## src/rtl/noc_pkg.sv

```systemverilog
// Shared NoC definitions used by the injection-side blocks.
//   FLIT_W    : flit width in bits
//   flit_t    : opaque flit type, stored and forwarded unmodified
//   INJ_DEPTH : number of words in each ROM traffic injector, shared by all
//               traffic sets (tornado/uniform) so they agree on burst length
package noc_pkg;

    localparam int FLIT_W    = 20;
    localparam int INJ_DEPTH = 30;

    typedef logic [FLIT_W-1:0] flit_t;

endpackage

```

## src/rtl/sync_fifo_fwft.sv

```systemverilog
// First-word-fall-through synchronous FIFO for flits.
//   clk, rst   : clock, synchronous active-high reset (pointers only)
//   wr_en      : write wr_data at the tail; caller guarantees space
//                (or a same-cycle read when full)
//   rd_en      : advance the head; caller guarantees not empty
//   rd_data    : head entry, valid whenever empty is low
//   full/empty : derived from wrap-bit pointers
//   occupancy  : entries stored, 0..DEPTH
module sync_fifo_fwft
    import noc_pkg::*;
#(
    parameter int DEPTH = 8
) (
    input  logic                     clk,
    input  logic                     rst,
    input  logic                     wr_en,
    input  flit_t                    wr_data,
    input  logic                     rd_en,
    output flit_t                    rd_data,
    output logic                     full,
    output logic                     empty,
    output logic [$clog2(DEPTH):0]   occupancy
);

    localparam int AW = $clog2(DEPTH);

    flit_t          mem [DEPTH];
    logic [AW:0]    wr_ptr;
    logic [AW:0]    rd_ptr;

    always_ff @(posedge clk) begin
        if (rst) begin
            wr_ptr <= '0;
            rd_ptr <= '0;
        end else begin
            if (wr_en) wr_ptr <= wr_ptr + (AW+1)'(1);
            if (rd_en) rd_ptr <= rd_ptr + (AW+1)'(1);
        end
    end

    // Contents are deliberately left uncleared on reset.
    always_ff @(posedge clk) begin
        if (wr_en && !rst) mem[wr_ptr[AW-1:0]] <= wr_data;
    end

    assign rd_data   = mem[rd_ptr[AW-1:0]];
    assign empty     = (wr_ptr == rd_ptr);
    assign full      = (wr_ptr[AW] != rd_ptr[AW]) && (wr_ptr[AW-1:0] == rd_ptr[AW-1:0]);
    // Modulo 2*DEPTH difference; the wrap bit makes DEPTH representable.
    assign occupancy = wr_ptr - rd_ptr;

endmodule

```

## src/rtl/inj_flit_queue.sv

```systemverilog
// Injection-side flit queue between a ROM traffic injector and the router
// local input port.
//   clk, rst      : clock, synchronous active-high reset
//   src_enable    : registered throttle to the injector enable
//   in_data/valid : flit stream from the injector, no backpressure
//   out_data/valid/ready : FWFT valid/ready handshake to the router
//   occupancy     : entries currently buffered
//   overflow      : sticky, set on any dropped flit
//   drop_cnt      : dropped flits, saturating at 255
//   acc_cnt       : flits written, wrapping
//   fwd_cnt       : flits handed to the router, wrapping
module inj_flit_queue
    import noc_pkg::*;
#(
    parameter int DEPTH = 8,
    parameter int SKID  = 2,
    parameter int CNT_W = 16
) (
    input  logic                     clk,
    input  logic                     rst,
    output logic                     src_enable,
    input  logic [FLIT_W-1:0]        in_data,
    input  logic                     in_valid,
    output logic [FLIT_W-1:0]        out_data,
    output logic                     out_valid,
    input  logic                     out_ready,
    output logic [$clog2(DEPTH):0]   occupancy,
    output logic                     overflow,
    output logic [7:0]               drop_cnt,
    output logic [CNT_W-1:0]         acc_cnt,
    output logic [CNT_W-1:0]         fwd_cnt
);

    localparam int OW = $clog2(DEPTH) + 1;

    logic           full;
    logic           empty;
    logic           push;
    logic           pop;
    logic           drop;
    logic [OW-1:0]  occ_next;
    logic [OW-1:0]  free_next;
    flit_t          head;

    sync_fifo_fwft #(.DEPTH(DEPTH)) u_fifo (
        .clk       (clk),
        .rst       (rst),
        .wr_en     (push),
        .wr_data   (in_data),
        .rd_en     (pop),
        .rd_data   (head),
        .full      (full),
        .empty     (empty),
        .occupancy (occupancy)
    );

    assign out_valid = !empty;
    assign out_data  = head;

    // A same-cycle pop frees the slot the incoming flit lands in, so a full
    // queue still accepts when the router drains it.
    assign pop  = out_valid && out_ready;
    assign push = in_valid && (!full || pop);
    assign drop = in_valid && full && !pop;

    assign occ_next  = occupancy + OW'(push) - OW'(pop);
    assign free_next = OW'(DEPTH) - occ_next;

    // Throttle looks at the post-edge occupancy; SKID slots absorb the flit
    // already in flight through the injector's output register.
    always_ff @(posedge clk) begin
        if (rst) begin
            src_enable <= 1'b0;
            overflow   <= 1'b0;
            drop_cnt   <= '0;
            acc_cnt    <= '0;
            fwd_cnt    <= '0;
        end else begin
            src_enable <= (free_next > OW'(SKID));
            if (push) acc_cnt <= acc_cnt + CNT_W'(1);
            if (pop)  fwd_cnt <= fwd_cnt + CNT_W'(1);
            if (drop) begin
                overflow <= 1'b1;
                if (drop_cnt != 8'hFF) drop_cnt <= drop_cnt + 8'd1;
            end
        end
    end

endmodule

```

## config.mk

```make
export PLATFORM = asap7
export DESIGN_NAME = inj_flit_queue
export DESIGN_NICKNAME = d
export VERILOG_FILES = /design/src/rtl/noc_pkg.sv /design/src/rtl/sync_fifo_fwft.sv /design/src/rtl/inj_flit_queue.sv
export SDC_FILE = /design/constraint.sdc
export NUM_CORES = 1
export LEC_CHECK = 0
export ABC_CLOCK_PERIOD_IN_PS = 330
export BUFFER_PORTS_ARGS = -buffer_cell BUFx2_ASAP7_75t_R
export CORE_MARGIN = 1.5
export CORE_UTILIZATION = 60
export CORNER = TC
export DETAILED_ROUTE_END_ITERATION = 10
export PLACE_DENSITY = 0.89
export SLEW_MARGIN = 15
export SYNTH_ARGS = -nofsm -noshare
export SYNTH_HDL_FRONTEND = slang
export SYNTH_SLANG_ARGS = --single-unit
```

## constraint.sdc

```tcl
# times in ps, capacitances in fF
create_clock -name clk -period 330 [get_ports clk]
set_input_delay 16.5 -clock clk [delete_from_list [all_inputs] [get_ports clk]]
set_output_delay 16.5 -clock clk [all_outputs]
set_load 0.5 [all_outputs]
```

==> results.json, run 1 <==
{
  "p_total_w": 0.002423,
  "sw_frac_of_total_pct": 27.21,
  "grt_max_degree": 49,
  "nets": 1369,
  "drv_slew": 0,
  "violations": "negative setup slack",
  "mostFrequentLayoutCells": "DFFHQNx1 (211), BUFx2 (182), INVx1 (110), NAND2x1 (110), AO21x1 (86)",
  "comb_power_share_pct": 29.1,
  "dr.first_iter.drc_count": 250,
  "mappedNetlistNets": 1166,
  "clk_latency_ps": 97,
  "drt-wirelength-per-cell_um": 2.136,
  "tightest_slew_ps": 183.2,
  "drt.antenna.violating_nets": 0,
  "yosysWarnings": 1,
  "fin_ws_ps": -28.76,
  "internal_power_w": 0.001763,
  "fin_cells": 1476,
  "start_util_pct": 60.94,
  "setup_viol": 23,
  "n_fill_cell": 1039,
  "critPathSlowestCell": "DFFHQNx3",
  "area_growth_pct": 17.16,
  "power_frac_seq_pct": 46.1,
  "synth_comb_area_leader": "simple AND/OR/NAND/NOR gates",
  "status": "finished with violations",
  "end_kind": "output port",
  "yosys.area_share.simple_pct": 25.62,
  "grt_pass1_vias": 9928,
  "pre_cts_slack_ps": 8.606,
  "critPathKind": "flop to output port",
  "grt_pass1_wl_um": 4880,
  "maxCapViolCount": 0,
  "dp_hpwl_um": 1890,
  "peakVddDrop_mv": 6.923,
  "synth.distinct_cells": 37,
  "final_common_cell": "DFFHQNx1",
  "worstSetupStartpointType": "flop",
  "ys_seq_area_share_pct": 40.99,
  "die-area_um2": 356.9,
  "critPathTopFamily": "buffers and inverters",
  "syn_inst": 1141,
  "path_clk_slew_ps": 16,
  "grtUsagem4_pct": 2.537,
  "port_buffers": 90,
  "slew_headroom_pct": 42.76,
  "cts-root-buf": "BUFx4",
  "core_area_um2": 248.6,
  "dp.cells": 1307,
  "fin_area_um2": 177.5,
  "overflow": 0,
  "firstDrtPassIters": 4,
  "yosys_most_used_dff": "DFFHQNx1",
  "place_area_um2": 158.2,
  "fmax_mhz": 2787,
  "worstHoldPathType": "input pin to flop",
  "gr-max-usage-layer": "M2",
  "syn_area_um2": 151.5,
  "rsz0062_at_grt": "true",
  "drc": 0,
  "rows": 58,
  "crit_fanout": 40,
  "crit_path_max_incr_delay_ps": 73,
  "wirelength_um": 3152,
  "synthArstFlopShare_pct": 0,
  "hold_violations": 0,
  "synth_xor_area_share_pct": 3.262,
  "arrival_ps": 342,
  "ys_ff_latch": 213,
  "critPathBufInv": 3,
  "die_h_um": 18.89,
  "vias_per_cell": 7.281,
  "p_leak_nw": 177.1,
  "use_m2_pct": 22.82,
  "die_width_um": 18.89,
  "cts_tree": "done",
  "m3_usage_pct": 20.99,
  "synth_compound_area_share_pct": 21.45,
  "p_clk_share_pct": 24.8,
  "cts_sinks": 213,
  "drive_above_1_share_pct": 46.76,
  "grt_util_all_layers_pct": 9.978,
  "switchingPower_w": 0.0006594,
  "clk_path_buf_depth": 3,
  "gp_routability_congestion": 0.5508,
  "power.density_mw_per_mm2": 13650,
  "numCtsBuffers": 25,
  "fin_crit_sh_pct": 108.7,
  "path_cells": "BUFx4f > BUFx12f > OA211x2 > OR3x1 > OA21x2 > BUFx2",
  "insertedDiodeCount": 0,
  "syn_avg_cell_area_um2": 0.1328,
  "finalCriticalPeriod_ps": 358.8,
  "io-pin-count": 91,
  "fin_skew_ps": 8.644,
  "cp.required_ps": 314,
  "vias": 10750,
  "cts_htree_levels": 1,
  "synthAdderAreaFrac_pct": 0.1347
}
flip-flops by register name (all words and copies together), names as in the netlist, named ones only:
| signal | count |
|---|---|
| fwd_cnt | 16 |
| u_fifo.rd_ptr | 4 |
| overflow | 1 |
| u_fifo.wr_ptr | 4 |
| u_fifo.mem | 160 |
| src_enable | 1 |
| acc_cnt | 16 |
| drop_cnt | 8 |
repair_timing:
| item | CTS | global route |
|---|---|---|
| pin swaps | 4 | 11 |
| setup buffers | 9 | 20 |
| hold buffers | 89 | 0 |
| gates resized for setup | 28 | 34 |
| endpoints found under the hold margin | 173 | 0 |
| cloned | 3 | 5 |
| endpoints found under the setup margin | 24 | 87 |
routing by layer:
layer / vias to the layer above / wire [µm]
M1: 4167 / -
M4: 99 / 396
M3: 743 / 1600
M6: 0 / 0
M7: - / 0
M2: 5738 / 1070
M5: 0 / 85
cell type report:
cell class	count	area, µm²	share of cell area, %
Multi-Input combinational cell	732	76.89	43.32
Sequential cell	213	62.15	35.01
Timing Repair Buffer	254	23.65	13.32
Clock buffer	43	6.080	3.425
Inverter	118	5.351	3.014
Tap cell	116	3.383	1.906
synthesized netlist by cell type, types with 2 or more instances:
master | count | area share, %
DFFHQNx1 | 213 | 41
OAI21x1 | 35 | 2.7
XNOR2x2 | 20 | 2.1
BUFx6f | 7 | 0.67
INVx1 | 116 | 3.3
AND2x2 | 24 | 1.4
AO21x2 | 61 | 4.1
OA211x2 | 64 | 4.9
AND5x1 | 3 | 0.23
NOR2x2 | 60 | 5.8
BUFx2 | 45 | 2.2
OR5x1 | 10 | 0.77
NOR2x1 | 65 | 3.8
OR4x1 | 10 | 0.67
NOR3x1 | 2 | 0.21
BUFx3 | 17 | 0.98
OA21x2 | 64 | 4.3
XOR2x1 | 2 | 0.23
AND5x2 | 3 | 0.58
BUFx12f | 6 | 1.0
BUFx4f | 3 | 0.23
NAND2x1 | 112 | 6.5
AND3x1 | 28 | 1.6
OR3x1 | 38 | 2.2
XNOR2x1 | 7 | 0.81
AND4x1 | 5 | 0.34
AO21x1 | 86 | 5.0
AOI221x1 | 2 | 0.27
OR2x2 | 25 | 1.4
cells by family after synthesis:
group / Yosys count
simple gates: 387
flops: 213
compound gates: 314
fa+ha+maj: 1
xor+xnor: 30
buf+inv: 196
path summary, 6_finish.rpt:
check / start / endpoint / slack (ps) / cells after the start
max: flop / out_data[8] / -29 / 6
min reg2reg: u_fifo.mem[7][8]$_DFFE_PP_ / u_fifo.mem[7][8]$_DFFE_PP_ / 66 / 2
max reg2reg: u_fifo.wr_ptr[2]$_SDFFE_PP0P_ / u_fifo.mem[6][15]$_DFFE_PP_ / -3 / 8
min: out_ready / src_enable$_SDFF_PP0_ / 3 / 5
power by group through the flow:
stage               combinational, W  sequential [W]  clock, W
floorplan                   0.000526         0.00113         0
global placement            0.000604         0.00114         0
detailed placement          0.000613         0.00114         0
CTS                         0.000669         0.00112  0.000598
global route                0.000736         0.00112  0.000625
finish                      0.000706         0.00112  0.000600
through the flow:
| step | hold slack, ps | util (%) | setup TNS, ps |
|---|---|---|---|
| after floorplan | 24.70 | - | 0 |
| after global placement | 44.15 | 63.62 | 0 |
| after detailed placement | 44.31 | 63.62 | 0 |
| after CTS | 0.7951 | 69.65 | -368.2 |
| after global routing | 2.393 | 71.40 | -686.8 |
| final | 3.448 | 71.40 | -502.7 |
tightest hold or removal path: cells and delay by family:
| family | cells | cell delay, ps |
|---|---|---|
| AOI/OAI and AO/OA | 2 | 30 |
| buffers and inverters | 2 | 39 |
| and+or+nand+nor | 1 | 23 |
Power figures use the tool's default switching activity.
==> run 2: changes to the inputs <==
--- a/config.mk
+++ b/config.mk
@@ -11,6 +11,7 @@
 export CORE_UTILIZATION = 60
 export CORNER = TC
 export DETAILED_ROUTE_END_ITERATION = 10
+export HOLD_SLACK_MARGIN = 6.0
 export PLACE_DENSITY = 0.89
 export SLEW_MARGIN = 15
 export SYNTH_ARGS = -nofsm -noshare
==> results.json, run 2 (synthesis gave the netlist of run 1 again) <==
{
  "grt_pass1_wl_um": 4924,
  "fin_crit_sh_pct": 107.5,
  "worstRegToRegCells": 7,
  "final_common_cell": "DFFHQNx1",
  "hold_depth": 5,
  "finalCriticalPeriod_ps": 354.6,
  "regToRegSetupSlack_ps": 4,
  "largest_reg_flops": 160,
  "tightest_slew_ps": 187.5,
  "drv_slew": 0,
  "port_buffers": 90,
  "cts_htree_levels": 1,
  "routed.top_layer": "M5",
  "critPathKind": "flop to output port",
  "mostFrequentLayoutCells": "DFFHQNx1 (211), BUFx2 (194), INVx1 (110)",
  "fin_ws_ps": -24.59,
  "die_h_um": 18.89,
  "end_kind": "output port",
  "crit_fanout": 20,
  "dr_wl_m3_um": 1638,
  "p_leak_nw": 175.4,
  "die_width_um": 18.89,
  "grt_util_all_layers_pct": 10.07,
  "power.density_mw_per_mm2": 13700,
  "vias": 10810,
  "numCtsBuffers": 25,
  "core_area_um2": 248.6,
  "rsz0062_at_grt": "true",
  "dp_hpwl_um": 1890,
  "nets": 1372,
  "gp_routability_congestion": 0.5508,
  "worstSetupStartpointType": "flop",
  "drt-m2-wl_um": 1086,
  "whs_ps": 9.681,
  "hold_path_end": "u_fifo.mem[2][9]$_DFFE_PP_",
  "firstDrtPassIters": 4,
  "cts-root-buf": "BUFx4",
  "insertedDiodeCount": 0,
  "cts_tree": "done",
  "rr_endpoint": "u_fifo.mem[4][18]$_DFFE_PP_",
  "peakVddDrop_mv": 7.196,
  "arrival_ps": 338,
  "rows": 58,
  "wl_m4_um": 395,
  "status": "finished with violations",
  "hold_violations": 0,
  "dr.first_iter.drc_count": 244,
  "drc": 0,
  "drive_above_1_share_pct": 47.18,
  "slew_headroom_pct": 41.41,
  "clk_latency_ps": 95,
  "violations": "negative setup slack",
  "overflow": 0,
  "worstHoldPathType": "input pin to flop",
  "n_fill_cell": 1029,
  "drt-wirelength-per-cell_um": 2.172,
  "start_util_pct": 60.94,
  "clk_path_buf_depth": 3,
  "vias_per_cell": 7.306,
  "hp-start": "in_data[9]",
  "wirelength_um": 3213,
  "fmax_mhz": 2820,
  "die-area_um2": 356.9,
  "p_total_w": 0.002433,
  "r2r_start": "u_fifo.wr_ptr[2]$_SDFFE_PP0P_",
  "path_clk_slew_ps": 16,
  "maxCapViolCount": 0,
  "fin_skew_ps": 6.458,
  "cts_sinks": 213,
  "grt_pass1_vias": 9998,
  "setup_viol": 21,
  "io-pin-count": 91,
  "area_growth_pct": 17.23,
  "drt.antenna.violating_nets": 0,
  "grt_max_degree": 49,
  "cp.required_ps": 314
}
==> run 2: cell types whose count changed in the layout (fill, tap and decap cells not counted), sizes merged <==
cell	change
BUF	+3
==> run 2: worst max path at each step <==
stage	end	slack, ps	cells after the start
after global placement	u_fifo.mem[4][7]$_DFFE_PP_	13	7
after global routing	out_data[8]	-36	7
after CTS	out_data[12]	-20	7
final	out_data[8]	-25	6
after detailed placement	u_fifo.mem[4][5]$_DFFE_PP_	9	7
after floorplan	src_enable$_SDFF_PP0_	32	7
==> run 2: where the power goes <==
group	internal (W)	switching, W
Clock	0.000335	0.000265
Sequential	0.000991	0.000129
Combinational	0.000442	0.000271
==> run 2: layout make-up <==
type / count / area, µm² / area share (%)
Tap cell: 116 / 3.383 / 1.904
Inverter: 118 / 5.351 / 3.013
Multi-Input combinational cell: 732 / 77.08 / 43.40
Clock buffer: 43 / 6.080 / 3.423
Timing Repair Buffer: 257 / 23.56 / 13.27
Sequential cell: 213 / 62.15 / 34.99
==> run 2: critical path, cell delays in order (launching register included) <==
cell and delay (ps):
DFFHQNx3 70, BUFx12f 27, INVx4 19, OA211x2 47
AO21x1 25, OA21x2 26, BUFx2 20
==> run 2: timing repair <==
item / CTS / global route
cloned: 3 / 6
endpoints found under the setup margin: 24 / 85
setup buffers: 9 / 10
pin swaps: 4 / 13
resized for setup: 28 / 40
hold endpoints to repair: 176 / 12
hold buffers: 96 / 5
==> run 2: per-layer routing <==
layer / track usage, % / up-vias
M1: - / 4172
M2: 22.79 / 5751
M3: 21.38 / 768
M4: 2.666 / 114
M5: 1.925 / 0
M6: 0 / 0
M7: 0 / -
==> run 2: through the flow <==
stage | std cells | util (%) | instance area [µm²] | setup TNS, ps | setup WS, ps
after floorplan | 1141 | - | 151.5 | 0 | 32.16
final | 1479 | 71.44 | 177.6 | -414.1 | -24.59
after detailed placement | 1307 | 63.62 | 158.2 | 0 | 8.606
after global routing | 1479 | 71.44 | 177.6 | -673.8 | -36.25
after CTS | 1458 | 69.85 | 173.7 | -368.2 | -20.06
after global placement | 1307 | 63.62 | 158.2 | 0 | 12.99
